`src/rtl/instr_loader_if.sv`:
```
// Byte-stream input and instruction-memory write port of the program loader.
// The loader takes the slave view; the byte source / memory side takes the master view.
interface instr_loader_if #(
   parameter int ADDR_WIDTH = 9
) ();
   logic                  in_valid;
   logic [7:0]            in_data;
   logic                  in_ready;
   logic                  mem_we;
   logic [ADDR_WIDTH-1:0] mem_addr;
   logic [15:0]           mem_wdata;

   modport slave (
      input  in_valid,
      input  in_data,
      output in_ready,
      output mem_we,
      output mem_addr,
      output mem_wdata
   );

   modport master (
      output in_valid,
      output in_data,
      input  in_ready,
      input  mem_we,
      input  mem_addr,
      input  mem_wdata
   );
endinterface

```
`src/rtl/instr_loader.sv`:
```
// Length-prefixed byte-stream loader that fills instruction memory with big-endian
// 16-bit words from address 0 and holds the CPU stopped until the image is complete.
//
// state     | meaning
// ----------+---------------------------------------------------------------
// S_LEN_HI  | waiting for length high byte
// S_LEN_LO  | waiting for length low byte; decides empty / oversized / load
// S_WORD_HI | waiting for high byte of the next word
// S_WORD_LO | waiting for low byte; acceptance issues the memory write
// S_DONE    | image complete, cpu_run follows one edge later
// S_ERROR   | header length exceeded DEPTH; nothing is written
module instr_loader #(
   parameter int ADDR_WIDTH = 9,
   parameter int DEPTH      = 512
) (
   input  logic                  clock,
   input  logic                  reset_n,
   input  logic                  restart,
   instr_loader_if.slave         bus,
   output logic [ADDR_WIDTH:0]   load_count,
   output logic                  cpu_run,
   output logic                  error
);

   typedef enum logic [2:0] {
      S_LEN_HI,
      S_LEN_LO,
      S_WORD_HI,
      S_WORD_LO,
      S_DONE,
      S_ERROR
   } state_t;

   localparam logic [ADDR_WIDTH:0]   CNT_ONE  = 1;
   localparam logic [ADDR_WIDTH-1:0] ADDR_ONE = 1;
   localparam logic [15:0]           DEPTH_16 = 16'(DEPTH);

   state_t                state_q, state_d;
   logic [7:0]            len_hi_q, len_hi_d;
   logic [7:0]            word_hi_q, word_hi_d;
   logic [ADDR_WIDTH:0]   words_left_q, words_left_d;
   logic [ADDR_WIDTH-1:0] idx_q, idx_d;
   logic                  mem_we_q, mem_we_d;
   logic [ADDR_WIDTH-1:0] mem_addr_q, mem_addr_d;
   logic [15:0]           mem_wdata_q, mem_wdata_d;
   logic [ADDR_WIDTH:0]   load_count_q, load_count_d;
   logic                  cpu_run_q, cpu_run_d;
   logic                  error_q, error_d;

   logic                  in_ready_c;
   logic                  accept;
   logic [15:0]           len_full;
   logic                  last_word;

   assign len_full  = {len_hi_q, bus.in_data};
   assign last_word = (words_left_q == CNT_ONE);

   always_ff @(posedge clock or negedge reset_n) begin
      if (!reset_n) begin
         state_q      <= S_LEN_HI;
         len_hi_q     <= '0;
         word_hi_q    <= '0;
         words_left_q <= '0;
         idx_q        <= '0;
         mem_we_q     <= 1'b0;
         mem_addr_q   <= '0;
         mem_wdata_q  <= '0;
         load_count_q <= '0;
         cpu_run_q    <= 1'b0;
         error_q      <= 1'b0;
      end else begin
         state_q      <= state_d;
         len_hi_q     <= len_hi_d;
         word_hi_q    <= word_hi_d;
         words_left_q <= words_left_d;
         idx_q        <= idx_d;
         mem_we_q     <= mem_we_d;
         mem_addr_q   <= mem_addr_d;
         mem_wdata_q  <= mem_wdata_d;
         load_count_q <= load_count_d;
         cpu_run_q    <= cpu_run_d;
         error_q      <= error_d;
      end
   end

   always_comb begin
      state_d = state_q;
      if (restart) begin
         state_d = S_LEN_HI;
      end else begin
         case (state_q)
            S_LEN_HI:  if (accept) state_d = S_LEN_LO;
            S_LEN_LO: begin
               if (accept) begin
                  if (len_full == 16'd0)       state_d = S_DONE;
                  else if (len_full > DEPTH_16) state_d = S_ERROR;
                  else                          state_d = S_WORD_HI;
               end
            end
            S_WORD_HI: if (accept) state_d = S_WORD_LO;
            S_WORD_LO: if (accept) state_d = last_word ? S_DONE : S_WORD_HI;
            S_DONE:    state_d = S_DONE;
            S_ERROR:   state_d = S_ERROR;
            default:   state_d = S_LEN_HI;
         endcase
      end
   end

   always_comb begin
      in_ready_c   = 1'b0;
      len_hi_d     = len_hi_q;
      word_hi_d    = word_hi_q;
      words_left_d = words_left_q;
      idx_d        = idx_q;
      mem_we_d     = 1'b0;
      mem_addr_d   = mem_addr_q;
      mem_wdata_d  = mem_wdata_q;
      load_count_d = load_count_q;

      case (state_q)
         S_LEN_HI, S_LEN_LO, S_WORD_HI, S_WORD_LO: in_ready_c = !restart;
         default:                                  in_ready_c = 1'b0;
      endcase
      accept = bus.in_valid && in_ready_c;

      // status flags trail the state by one edge and drop on the restart edge
      cpu_run_d = (state_q == S_DONE)  && !restart;
      error_d   = (state_q == S_ERROR) && !restart;

      if (restart) load_count_d = '0;

      if (accept) begin
         case (state_q)
            S_LEN_HI:  len_hi_d = bus.in_data;
            S_LEN_LO: begin
               words_left_d = len_full[ADDR_WIDTH:0];
               idx_d        = '0;
               load_count_d = '0;
            end
            S_WORD_HI: word_hi_d = bus.in_data;
            S_WORD_LO: begin
               mem_we_d     = 1'b1;
               mem_addr_d   = idx_q;
               mem_wdata_d  = {word_hi_q, bus.in_data};
               idx_d        = idx_q + ADDR_ONE;
               words_left_d = words_left_q - CNT_ONE;
               load_count_d = load_count_q + CNT_ONE;
            end
            default: ;
         endcase
      end
   end

   assign bus.in_ready  = in_ready_c;
   assign bus.mem_we    = mem_we_q;
   assign bus.mem_addr  = mem_addr_q;
   assign bus.mem_wdata = mem_wdata_q;
   assign load_count    = load_count_q;
   assign cpu_run       = cpu_run_q;
   assign error         = error_q;

endmodule

```
`src/flat_wrapper.sv`:
```
// flat-port wrapper written by rule: the top's interface ports become plain ports
module instr_loader_flat 
#(
   parameter int ADDR_WIDTH = 9,
   parameter int DEPTH      = 512
)
  (clock, reset_n, restart, load_count, cpu_run, error, bus_in_valid, bus_in_data, bus_in_ready, bus_mem_we, bus_mem_addr, bus_mem_wdata);
  instr_loader_if #(.ADDR_WIDTH(ADDR_WIDTH)) bus_i ();
  input  logic clock;
  input  logic reset_n;
  input  logic restart;
  output logic [ADDR_WIDTH:0] load_count;
  output logic cpu_run;
  output logic error;
  input wire logic [$bits(bus_i.in_valid)-1:0] bus_in_valid;
  input wire logic [$bits(bus_i.in_data)-1:0] bus_in_data;
  output wire logic [$bits(bus_i.in_ready)-1:0] bus_in_ready;
  output wire logic [$bits(bus_i.mem_we)-1:0] bus_mem_we;
  output wire logic [$bits(bus_i.mem_addr)-1:0] bus_mem_addr;
  output wire logic [$bits(bus_i.mem_wdata)-1:0] bus_mem_wdata;
  assign bus_i.in_valid = bus_in_valid;
  assign bus_i.in_data = bus_in_data;
  assign bus_in_ready = bus_i.in_ready;
  assign bus_mem_we = bus_i.mem_we;
  assign bus_mem_addr = bus_i.mem_addr;
  assign bus_mem_wdata = bus_i.mem_wdata;
  instr_loader #(.ADDR_WIDTH(ADDR_WIDTH), .DEPTH(DEPTH)) u_core (.clock(clock), .reset_n(reset_n), .restart(restart), .bus(bus_i), .load_count(load_count), .cpu_run(cpu_run), .error(error));
endmodule
```
`config.mk`:
```
export PLATFORM = asap7
export DESIGN_NAME = instr_loader_flat
export DESIGN_NICKNAME = d
export VERILOG_FILES = /design/src/rtl/instr_loader_if.sv /design/src/rtl/instr_loader.sv /design/src/flat_wrapper.sv
export SDC_FILE = /design/constraint.sdc
export NUM_CORES = 1
export LEC_CHECK = 0
export BUFFER_PORTS_ARGS = -buffer_cell BUFx2_ASAP7_75t_R
export CORE_MARGIN = 1
export CORE_UTILIZATION = 25
export CORNER = BC
export CTS_CLUSTER_SIZE = 24
export DETAILED_ROUTE_END_ITERATION = 10
export GPL_TIMING_DRIVEN = 1
export RECOVER_POWER = 100
export SETUP_SLACK_MARGIN = 30.0
export SYNTH_ARGS = -nofsm -noshare
export SYNTH_HDL_FRONTEND = slang
export SYNTH_SLANG_ARGS = --single-unit
```
`constraint.sdc`:
```
# times in ps, capacitances in fF
create_clock -name clock -period 350 [get_ports clock]
set_input_delay 35 -clock clock [delete_from_list [all_inputs] [get_ports clock]]
set_output_delay 35 -clock clock [all_outputs]
set_load 3 [all_outputs]
```
Word level (Yosys, flattened, before mapping):

Cells that the tools add are included.

* flip-flop bits (word level): 76
* output and inout port bits: 39
* logic and storage cells: 55

* $add $sub $neg: 3
* $lt $le $gt $ge: 1
* equal/unequal tests: 10
* mux-type cells: 17
* reduce and logical (&&, ||, !) cells: 13

Operators with widths (count)
* case mux 10 bit (2 select lines): 2
* 2-to-1 mux 3 bit: 8
* 2-to-1 mux 10 bit: 2
* case mux 3 bit (6 select lines): 1
* case mux 9 bit (2 select lines): 1
* > comparator 16 x 10 -> 1 bit (second input constant): 1
* zero test 16 bit: 1
* inequality test 3 x 2 -> 1 bit (second input constant): 4
* adder 10 x 1 -> 10 bit (second input constant): 1
* == test 10 x 1 -> 1 bit (second input constant): 1
* subtractor 10 x 1 -> 10 bit (second input constant): 1
* adder 9 x 1 -> 9 bit (second input constant): 1
* AND reduction 2 bit: 4
* == test 3 x 2 -> 1 bit (second input constant): 2
* == test 3 bit (second input constant): 2
* AND reduction 4 bit: 1
* OR reduction 4 bit: 1
* == test 3 x 1 -> 1 bit (second input constant): 1
* logical AND 1 bit: 3
* zero test 3 bit: 1
* 2-to-1 mux 1 bit: 3
* nonzero test 2 bit: 1
* zero test 1 bit: 1

Longest topological paths before layout:

Gate-level depths: netlist (run 1).

* depth after elaboration: 7
* gate-level depth with buffers: 8

Worst setup path after synthesis (run 1):

No wires, ideal clock.

* path type: register to register
* start point: register u_core.idx_q[1]
* end point: register u_core.idx_q[8]
* arrival time: 192.2 ps
* slack: 143.3 ps
* stages on the path, launching flop included: 6
* buffers on the path: 0
* path through: DFFASRHQNx1 -> OR3x2 -> OR3x2 -> OR5x1 -> XOR2x2 -> AND2x4

* cells in the longest elaborated chain, start to end: 2

Ends and longest elaborated chain
* start: declaration: RTL line instr_loader.sv:42 `logic [ADDR_WIDTH-1:0] idx_q, idx_d;`
* start signal: assignment: RTL line instr_loader.sv:76 `idx_q <= idx_d;`
* adder 9 x 1 -> 9 bit: RTL line instr_loader.sv:145 `idx_d = idx_q + ADDR_ONE;`
* case mux 9 bit (2 select lines): RTL line instr_loader.sv:133 `case (state_q)`

Every way passes these cells.
A chain may end at the register's enable or synchronous reset.

Worst setup path after layout (run 1):

* start point: register u_core.state_q[2]
* end point: register u_core.load_count_q[1], in the netlist u_core.load_count[1]

* cells in the longest elaborated chain, start to end: 5

Ends and longest elaborated chain
* start: declaration: RTL line instr_loader.sv:38 `state_t state_q, state_d;`
* start signal: assignment: RTL line instr_loader.sv:72 `state_q <= state_d;`
* == test 3 x 1 -> 1 bit, or another cell as far along: RTL line instr_loader.sv:120, instr_loader.sv:133
* OR reduction 4 bit: RTL line instr_loader.sv:120 `case (state_q)`
* 2-to-1 mux 1 bit: RTL line instr_loader.sv:120
* logical AND 1 bit: RTL line instr_loader.sv:124 `accept = bus.in_valid && in_ready_c;`
* 2-to-1 mux 10 bit (*): RTL line instr_loader.sv:132 `if (accept) begin`
* via u_core.load_count_d[1]: RTL line instr_loader.sv:46 `logic [ADDR_WIDTH:0] load_count_q, load_count_d;`
* end signal: assignment: RTL line instr_loader.sv:80 `load_count_q <= load_count_d;`
* end: declaration: RTL line instr_loader.sv:46

Mark *: on every way through the listed nets, which the timed path passes. The rest lies on a longest branch.

==> results of run 1 <==
==> final cells by class <==
| class | instances | area, sq um |
|---|---|---|
| Clock buffer | 13 | 1.74 |
| Clock inverter | 2 | 0.175 |
| Fill cell | 1001 | 150 |
| Inverter | 54 | 2.39 |
| Multi-Input combinational cell | 221 | 22.1 |
| Sequential cell | 76 | 28.8 |
| Tap cell | 108 | 3.15 |
| Tie cell | 76 | 3.32 |
| Timing Repair Buffer | 53 | 3.86 |
==> cells in the mapped netlist, drive strengths merged, types with 2 or more instances <==
library cell / instances / area share
NAND2: 34 / 0.054
AO21: 38 / 0.060
AOI21: 2 / 0.0042
AND3: 17 / 0.027
XNOR2: 4 / 0.012
BUF: 20 / 0.030
OR4: 5 / 0.0095
AO32: 5 / 0.011
NOR2: 15 / 0.024
AND4: 8 / 0.015
OR3: 9 / 0.015
AND5: 2 / 0.0042
OAI21: 14 / 0.030
XOR2: 2 / 0.0058
OR5: 5 / 0.011
OA21: 36 / 0.067
AO221: 6 / 0.016
OR2: 6 / 0.0095
OA211: 2 / 0.0042
AND2: 8 / 0.014
INV: 54 / 0.044
DFFASRHQN: 76 / 0.52
==> worst max-delay path by stage <==
stage / cells after the start / endpoint / start
after floorplan: 5 / u_core.idx_q[8] / u_core.idx_q[1]
after global placement: 6 / u_core.words_left_q[4] / u_core.state_q[0]
after detailed placement: 6 / u_core.words_left_q[4] / u_core.state_q[0]
after CTS: 6 / u_core.words_left_q[4] / u_core.state_q[0]
after global routing: 5 / u_core.idx_q[4] / u_core.state_q[2]
final: 6 / u_core.load_count[1] / u_core.state_q[2]
==> placed cells by master (no fill, tap or decap), types with 8 or more instances in the layout <==
master and n:
AND3x1 17, AND4x1 8, AO21x1 38, BUFx2 53
BUFx4 9, DFFASRHQNx1 76, INVx1 53, NAND2x1 34
NOR2x1 15, OA21x2 36, OAI21x1 14, TIEHIx1 76
==> registers in the layout, indices dropped and copies added (netlist names) <==
signal / count
u_core.bus.mem_wdata: 16
u_core.load_count: 10
u_core.words_left_q: 10
u_core.bus.mem_addr: 9
u_core.idx_q: 9
u_core.len_hi_q: 8
u_core.word_hi_q: 8
u_core.state_q: 3
u_core.bus.mem_we: 1
u_core.cpu_run: 1
u_core.error: 1
==> kinds of logic (layout without fill, tap and decap cells) <==
| logic type | count (synthesis) | after routing | synth area share |
|---|---|---|---|
| XOR/XNOR | 6 | 6 | 0.0175 |
| flip-flops | 76 | 76 | 0.524 |
| AND/OR/NAND/NOR | 111 | 111 | 0.188 |
| AO/OA/AOI/OAI | 104 | 104 | 0.195 |
| buffers and inverters | 74 | 122 | 0.0745 |
| other | 1 | 76 | 0.000795 |
==> metal layers <==
| metal | vias to the layer above | wire length (microns) | track usage |
|---|---|---|---|
| M4 | 39 | 94 | 0.0216 |
| M3 | 186 | 563 | 0.0962 |
| M5 | 0 | 27 | 0.0119 |
| M6 | 0 | 0 | 0 |
| M1 | 1411 | - | - |
| M2 | 2168 | 443 | 0.112 |
| M7 | - | 0 | 0 |
==> through the flow <==
stage / utilization / power (mW) / instance area (sq um) / setup WS [ps]
2_1_floorplan: - / 0.637 / 58.3 / 143
3_3_place_gp: 0.295 / 0.669 / 63.7 / 121
3_5_place_dp: 0.295 / 0.675 / 63.7 / 117
4_1_cts: 0.304 / 0.916 / 65.6 / 113
5_1_grt: 0.304 / 0.945 / 65.5 / 88.4
6_report: 0.304 / 0.912 / 65.5 / 97.5
==> power by group through the flow <==
stage / combinational [mW] / clock (mW) / sequential [mW]
after floorplan: 0.239 / 0 / 0.398
after global placement: 0.253 / 0 / 0.417
after detailed placement: 0.256 / 0 / 0.419
after global routing: 0.269 / 0.259 / 0.418
final: 0.256 / 0.243 / 0.412
after CTS: 0.257 / 0.248 / 0.412
==> metrics.txt, run 1 <==
Site Rows 54; Clock transition at path regs 18 ps; CP arrival 287 ps; setup TNS 0 ps; WL final 1130 microns; reg2reg end u_core.load_count[1]; Tot GR Track Use 0.0494; Hold WC Path Type in2reg; fmax 3960 MHz; CP Buf/Inv Count 2; NetSw 317 uW; critical-path cell list INVx1, OR5x1, BUFx2, NOR2x1, OR2x2, AO21x1; vias 3,804; CP required 384 ps; Post-synth ARST share 1.00; Synth Instances 372; Max Cap Viol 0; Slew Limit Fails 0; FF-to-FF setup slack 98 ps; fin crit share 0.721; global-route wire length before repair 1780 microns; Finished Layout Cells 603; Max Buffers Root-to-Sink 2; Slew Limit Headroom 0.140; Worst Path Max Fanout 27; vias in the first global route 3,460; Slowest-stage cell, CP DFFASRHQNx1; Area Growth Syn to Fin 19.1%; switching part of the total 0.348; Reg2Reg Depth 6; Syn Area/Cell 0.148 sq um; worst slew pin tran 275 ps; Inserted Diodes 0; worst vdd ir 3210 uV; ys flop type DFFASRHQNx1; DR iter-0 viols 83; Hold Crit Depth 2; Critical Path End Type flip-flop; Logic pwr share 0.281; post-synthesis register bit count 76; Initial DRT Pass Iterations 4; Clk Latency, worst-skew pair 47 ps; Syn Std Cell Area 55.0 sq um; Die Span X 16.8 microns; post-route DRC violation count 0; Clock power frac 0.267; CP peak stage delay 63 ps; final-report hold violation count 0; Leakage 30.0 nW; antenna-violating nets left 0; Starting Density 0.255; # IOs 51; Hold Slack 6.29 ps; share of post-route cells with drive strength above 1 0.267; TritonCTS Sinks 76; hold buffers post-CTS 0; Final setup viols 0; PD cells 13,900 nW/um^2; Netlist cell types 33; Pint 595 uW; Resized Gates After CTS 0; Post-CTS Setup Repair Bufs 0; Hold Crit Start bus_in_data[0]; clock skew 2.74 ps; core footprint 216 sq um; H-tree depth 3; CP delay by family, top simple AND/OR/NAND/NOR gates; CTS buffer count 9; sequential area share after synthesis 0.524; startpoint types flip-flop; clock root buffer master BUFx4; CTS tree done; post-detail-place hpwl 800 microns; FF-to-FF Start u_core.state_q[2]; die height 16.8 microns; # nets final 503; register share of total power 0.452; largest net degree at the start of global routing 77; outcome finished, final reports clean; RSZ-0062 raised after global routing false; critical path class reg2reg; Final Wtd Congestion 0.523; # port buffers 50; minimum clock period 252 ps; placed cell count 588; Avg WL per Cell 1.87 microns; Hold EP u_core.len_hi_q[0]; Vias/cell 6.31; total number of yosys warnings 1; total gr overflow 0; Die Area 283 sq um
(Power assumes the default switching activity.)
==> run 2, diff against run 1 <==
==> constraint.sdc (replaced) <==
# times in ps, capacitances in fF
create_clock -name clock -period 230 [get_ports clock]
set_input_delay 23 -clock clock [delete_from_list [all_inputs] [get_ports clock]]
set_output_delay 23 -clock clock [all_outputs]
set_load 3 [all_outputs]
==> run 2 against run 1 <==
Clock power up 51%. Utilization up 1.3 points. Cell count up 5.6%. Worst hold slack worse by 2.9 ps. Die area unchanged. Largest power group unchanged.
==> metrics.txt, run 2 (synthesized netlist as in run 1, its figures left out) <==
outcome finished, final reports clean; # port buffers 50 (unchanged); Clk Latency, worst-skew pair 47 ps (about the same); CP Buf/Inv Count 3 (+1); CTS buffer count 9 (unchanged); Hold WC Path Type in2async; Vias/cell 6.41 (+1.6%); Largest register FFs 16 (unchanged); worst vdd ir 4820 uV (+50%); Tot GR Track Use 0.0510 (+0.00162); critical path class reg2reg; Slew Limit Fails 0 (unchanged); Starting Density 0.255 (unchanged); vias 4,082 (+7.3%); Worst Path Max Fanout 19 (-30%); total gr overflow 0 (unchanged); share of post-route cells with drive strength above 1 0.316 (+0.0490); largest net degree at the start of global routing 42 (-45%); critical-path cell list OR5x1, INVx3, BUFx2, BUFx2, NAND2x1, OA21x2; # IOs 51 (unchanged); Final setup viols 0 (unchanged); post-detail-place hpwl 827 microns (+3.4%); # nets final 536 (+6.6%); WL final 1180 microns (+4.7%); global-route wire length before repair 1840 microns (+3.4%); most used cell along the critical path BUFx2; CP delay by family, top buffers and inverters; DR iter-0 viols 118 (+42%); CP required 273 ps (-111 ps); clock root buffer master BUFx4; TritonCTS Sinks 76 (unchanged); Die Span X 16.8 microns (unchanged); CP peak stage delay 56 ps (-7 ps); setup TNS 0 ps (unchanged); vias in the first global route 3,596 (+3.9%); Die Area 283 sq um (unchanged); Max Cap Viol 0 (unchanged); Slowest-stage cell, CP DFFASRHQNx1; Slew Limit Headroom 0.554 (+0.414); Avg WL per Cell 1.85 microns (-0.89%); Hold Slack 3.38 ps (-2.91 ps); Site Rows 54 (unchanged); commonest cells after routing, fill and taps aside DFFASRHQNx1 (76), TIEHIx1 (76), BUFx2 (74); Final Wtd Congestion 0.523 (about the same); Clock transition at path regs 17 ps (about the same); fin crit share 0.912 (+0.191); fmax 4770 MHz (+20%); total power 1.42 mW (+56%); minimum clock period 210 ps (-42.6 ps); final-report hold violation count 0 (unchanged); Initial DRT Pass Iterations 4 (unchanged); antenna-violating nets left 0 (unchanged); PD cells 20,800 nW/um^2 (+49%); Leakage 33.1 nW (+10%); CTS tree done; CP arrival 252 ps (-34 ps); RSZ-0062 raised after global routing false; core footprint 216 sq um (unchanged); Max Buffers Root-to-Sink 2 (unchanged); setup slack at placement 23.2 ps (-94.0 ps); Critical Path End Type flip-flop; H-tree depth 3 (unchanged); die height 16.8 microns (unchanged); post-route DRC violation count 0 (unchanged); clock skew 2.52 ps (-0.213 ps); Inserted Diodes 0 (unchanged); Area Growth Syn to Fin 24.1%; worst slew pin tran 143 ps (-133 ps); setup ws final 20.1 ps (-77.4 ps); startpoint types flip-flop
[run 2: layer usage]
| layer | global-route usage | routed length [microns] |
|---|---|---|
| M4 | 0.0195 | 99 |
| M5 | 0.0118 | 24 |
| M6 | 0 | 2 |
| M7 | 0 | 0 |
| M2 | 0.118 | 462 |
| M3 | 0.100 | 592 |
[run 2: layout make-up]
| type | instances | area [sq um] |
|---|---|---|
| fill | 1005 | 147 |
| clock buffer | 16 | 1.94 |
| multi-input combinational | 221 | 22.1 |
| tie | 76 | 3.32 |
| tap | 108 | 3.15 |
| timing repair buffer | 86 | 6.59 |
| inverter | 54 | 2.42 |
| sequential | 76 | 28.8 |
[run 2: worst paths after layout]
path | endpoint | slack, ps | start | cells after the start
min | u_core.bus.mem_we | 3 | reset_n | 3
min reg2reg | u_core.load_count[9] | 38 | u_core.load_count[9] | 1
max in group asynchronous | u_core.words_left_q[4] | 169 | reset_n | 3
max | u_core.bus.mem_addr[3] | 20 | u_core.state_q[1] | 6
min in group clock | u_core.len_hi_q[1] | 7 | bus_in_data[1] | 3
max reg2reg | u_core.bus.mem_addr[3] | 20 | u_core.state_q[1] | 6
[run 2: through the flow]
| stage | instances | area [sq um] | utilization |
|---|---|---|---|
| finish | 637 | 68.3 | 0.317 |
| global route | 637 | 68.3 | 0.317 |
| CTS | 627 | 67.7 | 0.314 |
| detailed placement | 598 | 64.8 | 0.300 |
| global placement | 598 | 64.8 | 0.300 |
| floorplan | 447 | 58.3 | - |
[run 2: where the power goes]
group	internal [mW]	switching [mW]
Clock	0.201	0.166
Combinational	0.227	0.216
Sequential	0.509	0.101
Total	0.937	0.484
[run 2: worst register-to-register path: cells and delay by family (launching register included)]
kind / cells / stage delay (ps)
buffers and inverters: 3 / 82
AND/OR/NAND/NOR: 2 / 54
flip-flops: 1 / 56
AO/OA/AOI/OAI: 1 / 14
[run 2: repair_timing]
action | CTS | global route
hold buffers | 11 | 0
resized for setup | 1 | 4
hold endpoints to repair | 32 | 0
setup buffers | 2 | 10
endpoints found under the setup margin | 5 | 22
gates cloned | 0 | 0
pin swaps | 0 | 4
